--- src/rtl/ntt_core_gf64_common_param_pkg.sv ---
// Shared GF64 NTT parameters: phi twiddle sequencer state encoding and width helpers.
package ntt_core_gf64_common_param_pkg;

  typedef enum logic [0:0] {
    ST_IDLE = 1'b0,
    ST_RUN  = 1'b1
  } phi_twd_seq_state_e;

  function automatic int get_phi_iter_w(input int iter_nb);
    return (iter_nb <= 2) ? 1 : $clog2(iter_nb);
  endfunction

  function automatic int get_phi_lvl_w(input int lvl_nb);
    return (lvl_nb <= 2) ? 1 : $clog2(lvl_nb);
  endfunction

endpackage

--- src/rtl/ntt_core_gf64_phi_twd_seq_if.sv ---
// Stream-in / ROM-read / aligned-valid bundle of the phi twiddle sequencer.
interface ntt_core_gf64_phi_twd_seq_if #(
  parameter int ITER_NB = 128,
  parameter int LVL_NB  = 2
);
  import ntt_core_gf64_common_param_pkg::*;

  localparam int ITER_W = get_phi_iter_w(ITER_NB);
  localparam int LVL_W  = get_phi_lvl_w(LVL_NB);

  logic              in_avail;
  logic              in_sob;
  logic              in_eob;
  logic              rom_ren;
  logic [ITER_W-1:0] rom_add;
  logic              out_avail;
  logic [LVL_W-1:0]  out_lvl;
  logic              error;

  modport master (
    output in_avail, in_sob, in_eob,
    input  rom_ren, rom_add, out_avail, out_lvl, error
  );

  modport slave (
    input  in_avail, in_sob, in_eob,
    output rom_ren, rom_add, out_avail, out_lvl, error
  );

endinterface

--- src/rtl/ntt_core_gf64_phi_twd_seq_dly.sv ---
// Valid + level alignment shift register, covers the phi ROM read latency.
module ntt_core_gf64_phi_twd_seq_dly #(
  parameter int DEPTH = 2,
  parameter int LVL_W = 1
) (
  input  logic             clk,
  input  logic             s_rst,
  input  logic             i_avail,
  input  logic [LVL_W-1:0] i_lvl,
  output logic             o_avail,
  output logic [LVL_W-1:0] o_lvl
);

  if (DEPTH == 0) begin : g_bypass
    assign o_avail = i_avail;
    assign o_lvl   = i_lvl;
  end else begin : g_sr
    logic             r_avail_sr [DEPTH];
    logic [LVL_W-1:0] r_lvl_sr   [DEPTH];

    always_ff @(posedge clk) begin
      if (s_rst) begin
        for (int i = 0; i < DEPTH; i++) begin
          r_avail_sr[i] <= 1'b0;
          r_lvl_sr[i]   <= '0;
        end
      end else begin
        r_avail_sr[0] <= i_avail;
        r_lvl_sr[0]   <= i_lvl;
        for (int i = 1; i < DEPTH; i++) begin
          r_avail_sr[i] <= r_avail_sr[i-1];
          r_lvl_sr[i]   <= r_lvl_sr[i-1];
        end
      end
    end

    assign o_avail = r_avail_sr[DEPTH-1];
    assign o_lvl   = r_lvl_sr[DEPTH-1];
  end

endmodule

--- src/rtl/ntt_core_gf64_phi_twd_seq.sv ---
// Phi twiddle ROM read sequencer; protocol error flag enabled by NTT_CORE_GF64_PHI_TWD_SEQ_ERR_EN.
// ST_IDLE | waiting for a column flagged sob ; ST_RUN | inside a batch, every column is read
module ntt_core_gf64_phi_twd_seq
  import ntt_core_gf64_common_param_pkg::*;
#(
  parameter int ITER_NB     = 128,
  parameter int LVL_NB      = 2,
  parameter int IN_PIPE     = 1,
  parameter int ROM_LATENCY = 2
) (
  input logic                         clk,
  input logic                         s_rst,
  ntt_core_gf64_phi_twd_seq_if.slave  bus
);

  localparam int ITER_W = get_phi_iter_w(ITER_NB);
  localparam int LVL_W  = get_phi_lvl_w(LVL_NB);
  localparam logic [ITER_W-1:0] ITER_LAST = ITER_W'(ITER_NB - 1);
  localparam logic [LVL_W-1:0]  LVL_LAST  = LVL_W'(LVL_NB - 1);

`ifdef NTT_CORE_GF64_PHI_TWD_SEQ_ERR_EN
  localparam bit ERR_EN = 1'b1;
`else
  localparam bit ERR_EN = 1'b0;
`endif

  logic w_avail, w_sob, w_eob;

  if (IN_PIPE != 0) begin : g_in_pipe
    logic r_avail, r_sob, r_eob;
    always_ff @(posedge clk) begin
      if (s_rst) begin
        r_avail <= 1'b0;
        r_sob   <= 1'b0;
        r_eob   <= 1'b0;
      end else begin
        r_avail <= bus.in_avail;
        r_sob   <= bus.in_sob;
        r_eob   <= bus.in_eob;
      end
    end
    assign w_avail = r_avail;
    assign w_sob   = r_sob;
    assign w_eob   = r_eob;
  end else begin : g_in_direct
    assign w_avail = bus.in_avail;
    assign w_sob   = bus.in_sob;
    assign w_eob   = bus.in_eob;
  end

  phi_twd_seq_state_e r_state, w_state_nxt;
  logic [LVL_W-1:0]   r_lvl_cnt, w_lvl_nxt, w_pos_lvl, r_ren_lvl;
  logic [ITER_W-1:0]  r_iter_cnt, w_iter_nxt, w_pos_iter, r_rom_add;
  logic               w_is_last, w_ren, w_err, r_rom_ren, r_error;

  always_ff @(posedge clk) begin
    if (s_rst) begin
      r_state    <= ST_IDLE;
      r_lvl_cnt  <= '0;
      r_iter_cnt <= '0;
      r_rom_ren  <= 1'b0;
      r_rom_add  <= '0;
      r_ren_lvl  <= '0;
      r_error    <= 1'b0;
    end else begin
      r_state    <= w_state_nxt;
      r_lvl_cnt  <= w_lvl_nxt;
      r_iter_cnt <= w_iter_nxt;
      r_rom_ren  <= w_ren;
      if (w_ren) begin
        r_rom_add <= w_pos_iter;
        r_ren_lvl <= w_pos_lvl;
      end
      r_error <= r_error | w_err;
    end
  end

  // sob forces the column to position 0, both at batch start and on resync.
  always_comb begin
    w_state_nxt = r_state;
    w_lvl_nxt   = r_lvl_cnt;
    w_iter_nxt  = r_iter_cnt;
    w_ren       = 1'b0;
    w_err       = 1'b0;
    w_pos_lvl   = w_sob ? '0 : r_lvl_cnt;
    w_pos_iter  = w_sob ? '0 : r_iter_cnt;
    w_is_last   = (w_pos_lvl == LVL_LAST) && (w_pos_iter == ITER_LAST);
    if (w_avail) begin
      if ((r_state == ST_IDLE) && !w_sob) begin
        w_err = 1'b1;
      end else begin
        w_ren = 1'b1;
        if ((r_state == ST_RUN) && w_sob) w_err = 1'b1;
        if (w_is_last || w_eob) begin
          if (w_is_last != w_eob) w_err = 1'b1;
          w_state_nxt = ST_IDLE;
          w_lvl_nxt   = '0;
          w_iter_nxt  = '0;
        end else begin
          w_state_nxt = ST_RUN;
          if (w_pos_lvl == LVL_LAST) begin
            w_lvl_nxt  = '0;
            w_iter_nxt = w_pos_iter + 1'b1;
          end else begin
            w_lvl_nxt  = w_pos_lvl + 1'b1;
            w_iter_nxt = w_pos_iter;
          end
        end
      end
    end
  end

  logic             w_out_avail;
  logic [LVL_W-1:0] w_out_lvl;

  ntt_core_gf64_phi_twd_seq_dly #(
    .DEPTH (ROM_LATENCY),
    .LVL_W (LVL_W)
  ) u_dly (
    .clk     (clk),
    .s_rst   (s_rst),
    .i_avail (r_rom_ren),
    .i_lvl   (r_ren_lvl),
    .o_avail (w_out_avail),
    .o_lvl   (w_out_lvl)
  );

  assign bus.rom_ren   = r_rom_ren;
  assign bus.rom_add   = r_rom_add;
  assign bus.out_avail = w_out_avail;
  assign bus.out_lvl   = w_out_lvl;
  assign bus.error     = ERR_EN & r_error;

endmodule

--- src/flat_wrapper.sv ---
// flat-port wrapper written by rule: the top's interface ports become plain ports
module ntt_core_gf64_phi_twd_seq_flat import ntt_core_gf64_common_param_pkg::*;
#(
  parameter int ITER_NB     = 128,
  parameter int LVL_NB      = 2,
  parameter int IN_PIPE     = 1,
  parameter int ROM_LATENCY = 2
)
  (clk, s_rst, bus_in_avail, bus_in_sob, bus_in_eob, bus_rom_ren, bus_rom_add, bus_out_avail, bus_out_lvl, bus_error);
  ntt_core_gf64_phi_twd_seq_if #(.ITER_NB(ITER_NB), .LVL_NB(LVL_NB)) bus_i ();
  input logic clk;
  input logic s_rst;
  input wire logic [$bits(bus_i.in_avail)-1:0] bus_in_avail;
  input wire logic [$bits(bus_i.in_sob)-1:0] bus_in_sob;
  input wire logic [$bits(bus_i.in_eob)-1:0] bus_in_eob;
  output wire logic [$bits(bus_i.rom_ren)-1:0] bus_rom_ren;
  output wire logic [$bits(bus_i.rom_add)-1:0] bus_rom_add;
  output wire logic [$bits(bus_i.out_avail)-1:0] bus_out_avail;
  output wire logic [$bits(bus_i.out_lvl)-1:0] bus_out_lvl;
  output wire logic [$bits(bus_i.error)-1:0] bus_error;
  assign bus_i.in_avail = bus_in_avail;
  assign bus_i.in_sob = bus_in_sob;
  assign bus_i.in_eob = bus_in_eob;
  assign bus_rom_ren = bus_i.rom_ren;
  assign bus_rom_add = bus_i.rom_add;
  assign bus_out_avail = bus_i.out_avail;
  assign bus_out_lvl = bus_i.out_lvl;
  assign bus_error = bus_i.error;
  ntt_core_gf64_phi_twd_seq #(.ITER_NB(ITER_NB), .LVL_NB(LVL_NB), .IN_PIPE(IN_PIPE), .ROM_LATENCY(ROM_LATENCY)) u_core (.clk(clk), .s_rst(s_rst), .bus(bus_i));
endmodule
--- config.mk ---
export PLATFORM = ihp-sg13g2
export DESIGN_NAME = ntt_core_gf64_phi_twd_seq_flat
export DESIGN_NICKNAME = d
export VERILOG_FILES = /design/src/rtl/ntt_core_gf64_common_param_pkg.sv /design/src/rtl/ntt_core_gf64_phi_twd_seq_if.sv /design/src/rtl/ntt_core_gf64_phi_twd_seq_dly.sv /design/src/rtl/ntt_core_gf64_phi_twd_seq.sv /design/src/flat_wrapper.sv
export SDC_FILE = /design/constraint.sdc
export NUM_CORES = 1
export LEC_CHECK = 0
export BUFFER_PORTS_ARGS = -buffer_cell sg13g2_buf_2
export CORE_ASPECT_RATIO = 1.4
export CORE_MARGIN = 20
export CORE_UTILIZATION = 40
export CTS_CLUSTER_DIAMETER = 150
export CTS_CLUSTER_SIZE = 8
export DETAILED_ROUTE_END_ITERATION = 16
export HOLD_SLACK_MARGIN = 0.1
export PLACE_DENSITY = 0.67
export SLEW_MARGIN = 20
export SYNTH_ARGS = -nofsm -noshare
export SYNTH_HDL_FRONTEND = slang
export SYNTH_SLANG_ARGS = --single-unit
--- constraint.sdc ---
create_clock -name clk -period 1.12 [get_ports clk]
set_clock_uncertainty 0.2 [all_clocks]
set_input_delay 0.224 -clock clk [delete_from_list [all_inputs] [get_ports clk]]
set_output_delay 0.224 -clock clk [all_outputs]
set_load 0.005 [all_outputs]
==> key figures, run 1 <==
Outcome
  • Outcome: complete, but fails checks
  • Failing checks: setup timing

STA
  • RSZ-0062 raised after global routing: yes
  • Max-fanout violation count: 0
  • Slew margin rel.: 92.3%
  • Worst-Margin Slew: around 0.19 ns
  • Period minus WS final: between 1 and 1.5 ns
  • Final Hold Fails: 0
  • WHS: 0.101 ns
  • Period utilisation layout: 103%
  • Slew Limit Fails: 0
  • Setup_tns: -0.0534 ns
  • Achievable frequency: 869 MHz
  • Post-route setup slack: -0.0311 ns
  • Final setup violation count: 3

Synth
  • Post-synthesis xor/xnor area fraction: 0%
  • Synth Cell Area: 2180 um2
  • Average size of a mapped cell: 17.6 um2
  • Sequential element share of the synthesized area: 56.1%
  • Simple logic cell fraction of the synthesized area: between 20% and 30%
  • Ys Warns: 1
  • Yosys reg bits: 25
  • Post-synth top area cell: dfrbpq_1
  • Compound-Gate Fraction of Synth Area: 9.56%
  • Multiplexer share of the synthesized area: 1.66%
  • Top cells by area, synth: dfrbpq_1 (56%), a21oi_1 (5.0%), nor2b_1 (5.0%), nand2_1 (4.7%), nor4_1 (3.0%)
  • Synth unique cells: 29
  • Largest family of logic cells by synthesized area: simple AND/OR/NAND/NOR gates
  • Mapped Cells: 124
  • Yosys top cell area share: 56.1%

Critical path
  • RR Startpoint: u_core.g_in_pipe.r_sob
  • Critical Path RT: 1.00 ns
  • CP Max Fanout: 6
  • CP endpoint kind: flip-flop
  • Max incr delay on CP: ~0.22 ns
  • Worst EP arrival: approximately 1.0 ns
  • R2r setup slk: -0.03 ns
  • CP max-delay cell: dfrbpq_2
  • Setup CP Type: reg2reg
  • Crit path cell chain: o21ai_1, buf_2, nor4_1, mux2_1, a21o_1
  • Worst r2r path cells: 5
  • CP Launch Type: flip-flop
  • Reg-to-reg endpoint: u_core.r_iter_cnt[6]

Detailed routing
  • Antenna-violating nets left: 0
  • Metal3 routed WL: 1.35 mm
  • Routed length on Metal2: 2.27 mm
  • Metal4 routed WL: between 90 and 100 um
  • Drt first pass iters: 4
  • Wirelength per Cell: 18.0 um
  • WL final: 3.72 mm
  • Routed vias: 1,046
  • # DRC: 0
  • DRT iter0 DRCs: 52
  • Top Metal Used: Metal4
  • Vias per cell: 5.05

Die
  • Die area: 13,100 um2
  • DIE WIDTH: 102 um
  • Core ar.: just over 5000 um2
  • Initial core utilization: 42.4%
  • Tap Cells: 0
  • Die H: 127 um
  • I/O pin count: 16
  • FP Rows: 22

CTS
  • Clock Latency Late Sink: 0.19 ns
  • Clk root buf: buf_4
  • CTS Buf Count: 5
  • CTS tree: built
  • Reg clk slew, reported paths: 0.04 ns
  • Clock Path Buffers: 2
  • Clk sinks: 25
  • H-Tree Depth: 2

Global route
  • GRT Overall Usage: 4.18%
  • Number of global-route vias before repair: 1,042
  • Residual overflow from global routing: 0
  • Global-route wire length before repair: 5.93 mm
  • Antenna violations before repair: 0
  • Largest net degree at the start of global routing: 8

Final layout
  • Final instance area: 3070 um2
  • Nets: about 210
  • Final core occ: 59.7%
  • Final std cells w/o fill: slightly above 200
  • Area Growth Syn to Fin: 40.7%
  • Fill cells: 267
  • Share of layout cells above drive strength 1: between 20% and 30%
  • Diodes inserted: 0

Pwr
  • Lkg Pwr: 148 nW
  • IR Drop Worst-Case VDD: 0.00401 V
  • Overall Power: 1.68 mW
  • PwrDens: 546 nW/um2

Placement
  • Buffers on Ports: 14
  • GP Congestion: 0.469
  • Placed cell area: 2620 um2
  • DP Wirelength: 2.73 mm
  • Post-Place Cells: 183
  • Pre-CTS setup slack: -0.0646 ns

Min path
  • Hold Crit Class: reg2reg
  • WHS Path Cells: 2
  • Min-delay src: u_core.bus.rom_add[2]
  • Hold Crit Endpoint: u_core.bus.rom_add[2]

Run
  • Max-Cap Viols: 0
-- Yosys cell counts --
| master | number |
|---|---|
| mux2_1 | 2 |
| and2_1 | 3 |
| buf_1 | 2 |
| a22oi_1 | 2 |
| nand2b_1 | 3 |
| nand4_1 | 2 |
| tiehi | 1 |
| buf_8 | 1 |
| or3_2 | 1 |
| nor4_1 | 6 |
| a21oi_1 | 12 |
| nor2_1 | 8 |
| buf_4 | 1 |
| or3_1 | 1 |
| and3_2 | 1 |
| nor2b_1 | 12 |
| buf_2 | 4 |
| a21o_1 | 4 |
| nor2b_2 | 2 |
| nand3b_1 | 4 |
| nand3_1 | 3 |
| nor2_2 | 1 |
| nor3_1 | 3 |
| tielo | 1 |
| nand2_1 | 14 |
| inv_1 | 1 |
| o21ai_1 | 3 |
| and3_1 | 1 |
| dfrbpq_1 | 25 |
-- what timing repair did --
item / 4_1_cts / 5_1_grt
gates resized for setup: 6 / 22
pin swaps: 3 / 21
setup endpoints to repair: 13 / 17
gates cloned: 0 / 0
hold buffers: 11 / 0
hold endpoints to repair: 11 / 0
setup buffers: 4 / 2
-- where the power goes --
| group | internal, mW | switching (mW) | total (mW) |
|---|---|---|---|
| Sequential | 1.22 | 0.00610 | 1.22 |
| Clock | 0.173 | 0.184 | 0.357 |
| Combinational | 0.0449 | 0.0500 | 0.0950 |
-- cell type report --
cell class | instances | area [um2] | area share (%)
Timing Repair Buffer | 59 | 602 | 19.6
Multi-Input combinational cell | 88 | 958 | 31.2
Inverter | 1 | 5.44 | 0.177
Clock inverter | 3 | 16.3 | 0.532
Sequential cell | 25 | 1230 | 40.0
Clock buffer | 5 | 72.6 | 2.36
Tie cell | 26 | 189 | 6.14
-- critical path, delay by kind of cell, from the launching register on --
family / cells / cell delay [ns]
compound gates: 2 / 0.29
flops: 1 / 0.22
mux: 1 / 0.12
buf+inv: 1 / 0.16
simple gates: 1 / 0.05
-- flip-flops by register name, indices dropped and copies added, names as in the netlist --
signal,count
u_core.bus.rom_add,7
u_core.r_ren_lvl,1
u_core.r_iter_cnt,7
u_core.g_in_pipe.r_sob,1
u_core.u_dly.g_sr.r_avail_sr,2
u_core.u_dly.g_sr.r_lvl_sr,2
u_core.g_in_pipe.r_eob,1
u_core.bus.rom_ren,1
u_core.g_in_pipe.r_avail,1
u_core.r_state,1
u_core.r_lvl_cnt,1
-- worst max path at each step --
stage	from	endpoint	slack [ns]	depth (start not counted)
2_1_floorplan	u_core.r_lvl_cnt	u_core.r_iter_cnt[6]	0.02	4
3_3_place_gp	u_core.g_in_pipe.r_sob	u_core.r_iter_cnt[6]	-0.05	5
3_5_place_dp	u_core.g_in_pipe.r_sob	u_core.r_iter_cnt[5]	-0.06	5
4_1_cts	u_core.g_in_pipe.r_sob	u_core.r_iter_cnt[6]	-0.007	5
5_1_grt	u_core.r_lvl_cnt	u_core.r_iter_cnt[5]	-0.07	4
6_report	u_core.g_in_pipe.r_sob	u_core.r_iter_cnt[6]	-0.03	5
-- layout by cell type (no fill, tap or decap), types with 4 or more instances in the layout --
cell,instances
buf_1,26
tiehi,25
dfrbpq_1,23
buf_2,19
nor2b_1,11
dlygate4sd3_1,11
a21oi_2,8
nand2_1,7
nand2_2,7
nor2_1,6
buf_4,6
a21oi_1,4
inv_1,4
nor4_1,4
nand3b_1,4
a21o_1,4
-- cells by family after synthesis --
| group | Yosys count |
|---|---|
| AND/OR/NAND/NOR | 65 |
| buffers and inverters | 9 |
| multiplexers | 2 |
| flip-flops | 25 |
| other | 2 |
| AO/OA/AOI/OAI | 21 |
-- routing by layer --
metal / vias to the layer above / global-route usage, %
Metal3: 15 / 5.62
Metal5: - / 0
Metal1: 589 / -
Metal2: 442 / 12.1
Metal4: 0 / 0
No activity file was read; power rests on OpenSTA's default activity.
==> inputs of run 2 (changes only) <==
--- a/config.mk
+++ b/config.mk
@@ -9,6 +9,7 @@
 export CORE_ASPECT_RATIO = 1.4
 export CORE_MARGIN = 20
 export CORE_UTILIZATION = 40
+export CTS_BUF_LIST = sg13g2_buf_8 sg13g2_buf_16
 export CTS_CLUSTER_DIAMETER = 150
 export CTS_CLUSTER_SIZE = 8
 export DETAILED_ROUTE_END_ITERATION = 16
==> run 2 against run 1 <==
  * Final cell count did not move
  * Largest cell class unchanged
  * Core utilization is 0.39 points lower
  * The flow still finishes with violations (setup timing)
  * Non-clock buffer count did not move
  * Critical path depth unchanged
  * Global-route usage is essentially flat
==> key figures, run 2 (synthesis results as in run 1) <==
CTS
  • Clk sinks: 25
  • Clock Path Buffers: 2
  • Clk root buf: buf_8
  • Reg clk slew, reported paths: 0.03 ns
  • CTS tree: built
  • H-Tree Depth: 2
  • CTS Buf Count: 5
  • Clock Latency Late Sink: about 0.14 ns

Final layout
  • Final instance area: around 3100 um2
  • Commonest cells after routing, fill and taps aside: buf_1 (27), tiehi (25), dfrbpq_1 (24)
  • Share of layout cells above drive strength 1: between 10% and 20%
  • Nets: 211
  • Area Growth Syn to Fin: 39.8%
  • Commonest non-fill, non-tap cell in the layout: buf_1
  • Diodes inserted: 0
  • Final core occ: 59.3%

STA
  • Post-route setup slack: -0.0532 ns
  • Worst-Margin Slew: 0.171 ns
  • Setup_tns: -0.0765 ns
  • Achievable frequency: 852 MHz
  • WHS: 0.0956 ns
  • Period utilisation layout: 105%
  • RSZ-0062 raised after global routing: yes
  • Final Hold Fails: 0
  • Final setup violation count: 3
  • Period minus WS final: between 1 and 1.5 ns
  • Slew margin rel.: 93.2%
  • Max-fanout violation count: 0
  • Slew Limit Fails: 0

Detailed routing
  • Drt first pass iters: 4
  • Wirelength per Cell: 18.5 um
  • Routed vias: 1,087
  • # DRC: 0
  • Vias per cell: 5.25
  • DRT iter0 DRCs: 51
  • WL final: 3.82 mm
  • Antenna-violating nets left: 0

Critical path
  • CP Max Fanout: 6
  • Critical Path RT: 0.95 ns
  • Reg-to-reg endpoint: u_core.r_iter_cnt[5]
  • Max incr delay on CP: 0.21 ns
  • Worst EP arrival: 1.00 ns
  • CP endpoint kind: flip-flop
  • Crit path cell chain: buf_1, buf_1, nor3_1, a21o_1, a21o_1
  • CP Launch Type: flip-flop
  • CP max-delay cell: dfrbpq_2
  • Worst r2r path cells: 5
  • Setup CP Type: reg2reg
  • R2r setup slk: -0.05 ns
  • RR Startpoint: u_core.g_in_pipe.r_sob

Outcome
  • Outcome: complete, but fails checks
  • Failing checks: setup timing

Placement
  • Placed cell area: 2620 um2
  • DP Wirelength: 2.73 mm
  • Buffers on Ports: 14
  • GP Congestion: 0.469
  • Pre-CTS setup slack: -0.0646 ns

Die
  • DIE WIDTH: 102 um
  • Core ar.: 5150 um2
  • Die area: 13,100 um2
  • I/O pin count: 16
  • Initial core utilization: 42.4%
  • FP Rows: 22
  • Tap Cells: 0
  • Die H: 127 um

Run
  • Max-Cap Viols: 0

Global route
  • Largest net degree at the start of global routing: 8
  • Number of global-route vias before repair: about 1,000
  • Antenna violations before repair: 0
  • Residual overflow from global routing: 0
  • Global-route wire length before repair: 5.95 mm
  • GRT Overall Usage: 4.22%

Pwr
  • Lkg Pwr: 148 nW
  • IR Drop Worst-Case VDD: around 0.0053 V
  • PwrDens: 613 nW/um2

Min path
  • Min-delay src: u_core.bus.rom_add[3]
  • Hold Crit Endpoint: u_core.bus.rom_add[3]
  • Hold Crit Class: reg2reg
  • WHS Path Cells: 2
run 2: cell type report:
type                       count  area [um2]
clock inverter                 3        16.3
fill                         273        2100
clock buffer                   5         118
tie                           26         189
multi-input combinational     88         896
inverter                       1        5.44
timing repair buffer          59         601
sequential                    25        1230
run 2: timing repair:
item | in CTS | in global routing
hold buffers | 11 | 0
hold endpoints to repair | 11 | 0
setup buffers | 1 | 5
gates resized for setup | 2 | 8
setup endpoints to repair | 14 | 15
pin swaps | 3 | 7
run 2: per-stage QoR:
step / power [mW] / std cells
global placement: 1.31 / 183
detailed placement: 1.31 / 183
floorplan: 1.29 / 148
global route: 1.92 / 207
CTS: 1.88 / 203
finish: 1.87 / 207
run 2: worst max-delay path, delay by kind of cell (launching register included):
family,cells,cell delay (ns)
compound gates,2,0.24
buf+inv,2,0.25
flops,1,0.21
simple gates,1,0.16
run 2: layer usage:
layer | GRT usage, % | share of wire, % | wire [um] | up-vias
Metal5 | 0 | 0 | 0 | -
Metal4 | 0 | 4.1 | 156 | 0
Metal3 | 5.37 | 35 | 1330 | 36
Metal2 | 12.6 | 61 | 2330 | 467
Metal1 | - | - | - | 584
run 2: how the worst max path moves through the flow:
stage / start / to / slack [ns] / depth (start not counted)
after floorplan: u_core.r_lvl_cnt / u_core.r_iter_cnt[6] / 0.02 / 4
after global placement: u_core.g_in_pipe.r_sob / u_core.r_iter_cnt[6] / -0.05 / 5
after detailed placement: u_core.g_in_pipe.r_sob / u_core.r_iter_cnt[5] / -0.06 / 5
after CTS: u_core.r_iter_cnt[1] / u_core.r_iter_cnt[5] / -0.04 / 5
after global routing: u_core.g_in_pipe.r_sob / u_core.r_iter_cnt[5] / -0.09 / 5
final: u_core.g_in_pipe.r_sob / u_core.r_iter_cnt[5] / -0.05 / 5
run 2: report_power, final:
part           internal [mW]  switching [mW]  total, mW
registers               1.22         0.00564       1.23
clock network          0.337           0.213      0.551
logic                 0.0441          0.0481     0.0923
==> inputs of run 3 (changes only) <==
--- a/config.mk
+++ b/config.mk
@@ -15,6 +15,7 @@
 export DETAILED_ROUTE_END_ITERATION = 16
 export HOLD_SLACK_MARGIN = 0.1
 export PLACE_DENSITY = 0.67
+export SETUP_SLACK_MARGIN = 0.3
 export SLEW_MARGIN = 20
 export SYNTH_ARGS = -nofsm -noshare
 export SYNTH_HDL_FRONTEND = slang
==> run 3 against run 2 <==
  * The flow still finishes with violations (setup timing)
  * Sequential share of layout area shrank 1.7 points
  * Wire length grew 17%
  * Fmax grew 1.2%
  * Flip-flop and latch count is the same
  * Critical path type unchanged
==> key figures, run 3 (synthesis results as in run 1) <==
Critical path
  • CP Launch Type: flip-flop
  • Crit path cell chain: nand4_1, nor4_2, mux2_1, a21o_1
  • Critical Path RT: 0.95 ns
  • R2r setup slk: -0.04 ns
  • Worst r2r path cells: 4
  • Setup CP Type: reg2reg
  • CP endpoint kind: flip-flop
  • CP max-delay cell: dfrbpq_2
  • Reg-to-reg endpoint: u_core.r_iter_cnt[6]
  • Worst EP arrival: 0.99 ns
  • RR Startpoint: u_core.r_iter_cnt[5]
  • Max incr delay on CP: ~0.20 ns
  • CP Max Fanout: 4

CTS
  • Clock Latency Late Sink: between 0.1 and 0.15 ns
  • CTS tree: built
  • CTS Buf Count: 5
  • Clk sinks: 25
  • Clk root buf: buf_8
  • Clock Path Buffers: 2
  • H-Tree Depth: 2
  • Reg clk slew, reported paths: 0.03 ns

Global route
  • GRT Overall Usage: 4.19%
  • Antenna violations before repair: 0
  • Largest net degree at the start of global routing: 9
  • Residual overflow from global routing: 0
  • Global-route wire length before repair: roughly 5.9 mm
  • Number of global-route vias before repair: 1,011

Placement
  • Post-Place Cells: 176
  • DP Wirelength: 2.69 mm
  • Pre-CTS setup slack: -0.0143 ns
  • Placed cell area: 2620 um2
  • GP Congestion: 0.474
  • Buffers on Ports: 14

Run
  • Max-Cap Viols: 0

Min path
  • Hold Crit Endpoint: u_core.g_in_pipe.r_sob
  • Hold Crit Class: in2reg
  • WHS Path Cells: 2
  • Min-delay src: bus_in_sob

STA
  • Final Hold Fails: 0
  • Slew margin rel.: 92.7%
  • Post-route setup slack: -0.0390 ns
  • RSZ-0062 raised after global routing: yes
  • Period minus WS final: around 1.2 ns
  • Max-fanout violation count: 0
  • Slew Limit Fails: 0
  • Final setup violation count: 4
  • Period utilisation layout: 103%
  • WHS: 0.0286 ns
  • Achievable frequency: 863 MHz
  • Setup_tns: -0.102 ns
  • Worst-Margin Slew: 0.184 ns

Final layout
  • Nets: between 200 and 250
  • Share of layout cells above drive strength 1: between 30% and 40%
  • Final core occ: 62.8%
  • Final std cells w/o fill: 216
  • Final instance area: 3240 um2
  • Commonest non-fill, non-tap cell in the layout: buf_1
  • Area Growth Syn to Fin: 48.2%
  • Commonest cells after routing, fill and taps aside: buf_1 (34), buf_2 (26), tiehi (25)
  • Diodes inserted: 0

Detailed routing
  • Drt first pass iters: 4
  • # DRC: 0
  • Routed vias: 1,130
  • Routed length on Metal2: 2.63 mm
  • Vias per cell: 5.23
  • Metal3 routed WL: 1.50 mm
  • DRT iter0 DRCs: 74
  • WL final: 4.47 mm
  • Wirelength per Cell: 20.7 um
  • Metal4 routed WL: 333 um
  • Antenna-violating nets left: 0

Pwr
  • PwrDens: 586 nW/um2
  • Lkg Pwr: 142 nW
  • IR Drop Worst-Case VDD: roughly 0.0036 V
  • Overall Power: 1.90 mW

Die
  • I/O pin count: 16
  • Initial core utilization: 42.4%
  • Die H: between 100 and 150 um
  • Die area: 13,100 um2
  • Core ar.: 5150 um2
  • Tap Cells: 0
  • DIE WIDTH: 102 um
  • FP Rows: 22

Outcome
  • Outcome: complete, but fails checks
  • Failing checks: setup timing
-- run 3: cell types whose count changed in the layout (fill, tap and decap cells not counted), moves of 5 or more --
cell           delta
dfrbpq_2         +10
buf_1             +7
dlygate4sd3_1    -11
a21oi_1           -5
dfrbpq_1         -10
nor2_1            -5
nand2_1           -8
nor2_2            +5
a21oi_2           +5
buf_8             +5
buf_2             +8
nand2_2           +8
-- run 3: power by group --
part / switching [mW] / internal [mW]
sequential: 0.00519 / 1.23
clock: 0.214 / 0.337
combinational: 0.0595 / 0.0549
total: 0.278 / 1.62
-- run 3: final cells by class --
type	count	area [um2]
Fill cell	253	1910
Sequential cell	25	1240
Multi-Input combinational cell	88	1000
Timing Repair Buffer	68	662
Tie cell	26	189
Clock buffer	5	118
Clock inverter	3	16.3
Inverter	1	5.44
-- run 3: worst max-delay path by stage --
stage / to / startpoint / depth (start not counted)
4_1_cts: u_core.r_iter_cnt[6] / u_core.g_in_pipe.r_sob / 5
5_1_grt: u_core.r_iter_cnt[2] / u_core.g_in_pipe.r_sob / 7
3_3_place_gp: u_core.r_iter_cnt[5] / u_core.g_in_pipe.r_sob / 5
6_report: u_core.r_iter_cnt[6] / u_core.r_iter_cnt[5] / 4
2_1_floorplan: u_core.r_iter_cnt[6] / u_core.r_iter_cnt[4] / 4
3_5_place_dp: u_core.r_iter_cnt[5] / u_core.g_in_pipe.r_sob / 5
-- run 3: worst max-delay path: cells and delay by family (launching register included) --
| family | cells | cell delay, ns |
|---|---|---|
| simple gates | 2 | 0.34 |
| flops | 1 | 0.20 |
| mux | 1 | 0.20 |
| compound gates | 1 | 0.10 |
-- run 3: routing by layer --
layer	up-vias	GRT usage [%]	part of all wire, %
Metal2	480	11.9	59
Metal3	47	5.81	34
Metal1	603	-	-
Metal4	0	0	7.4
Metal5	-	0	0
-- run 3: what timing repair did --
action,CTS,global route
endpoints found under the hold margin,7,7
endpoints found under the setup margin,26,28
pin swaps,6,17
setup buffers,12,20
resized for setup,12,31
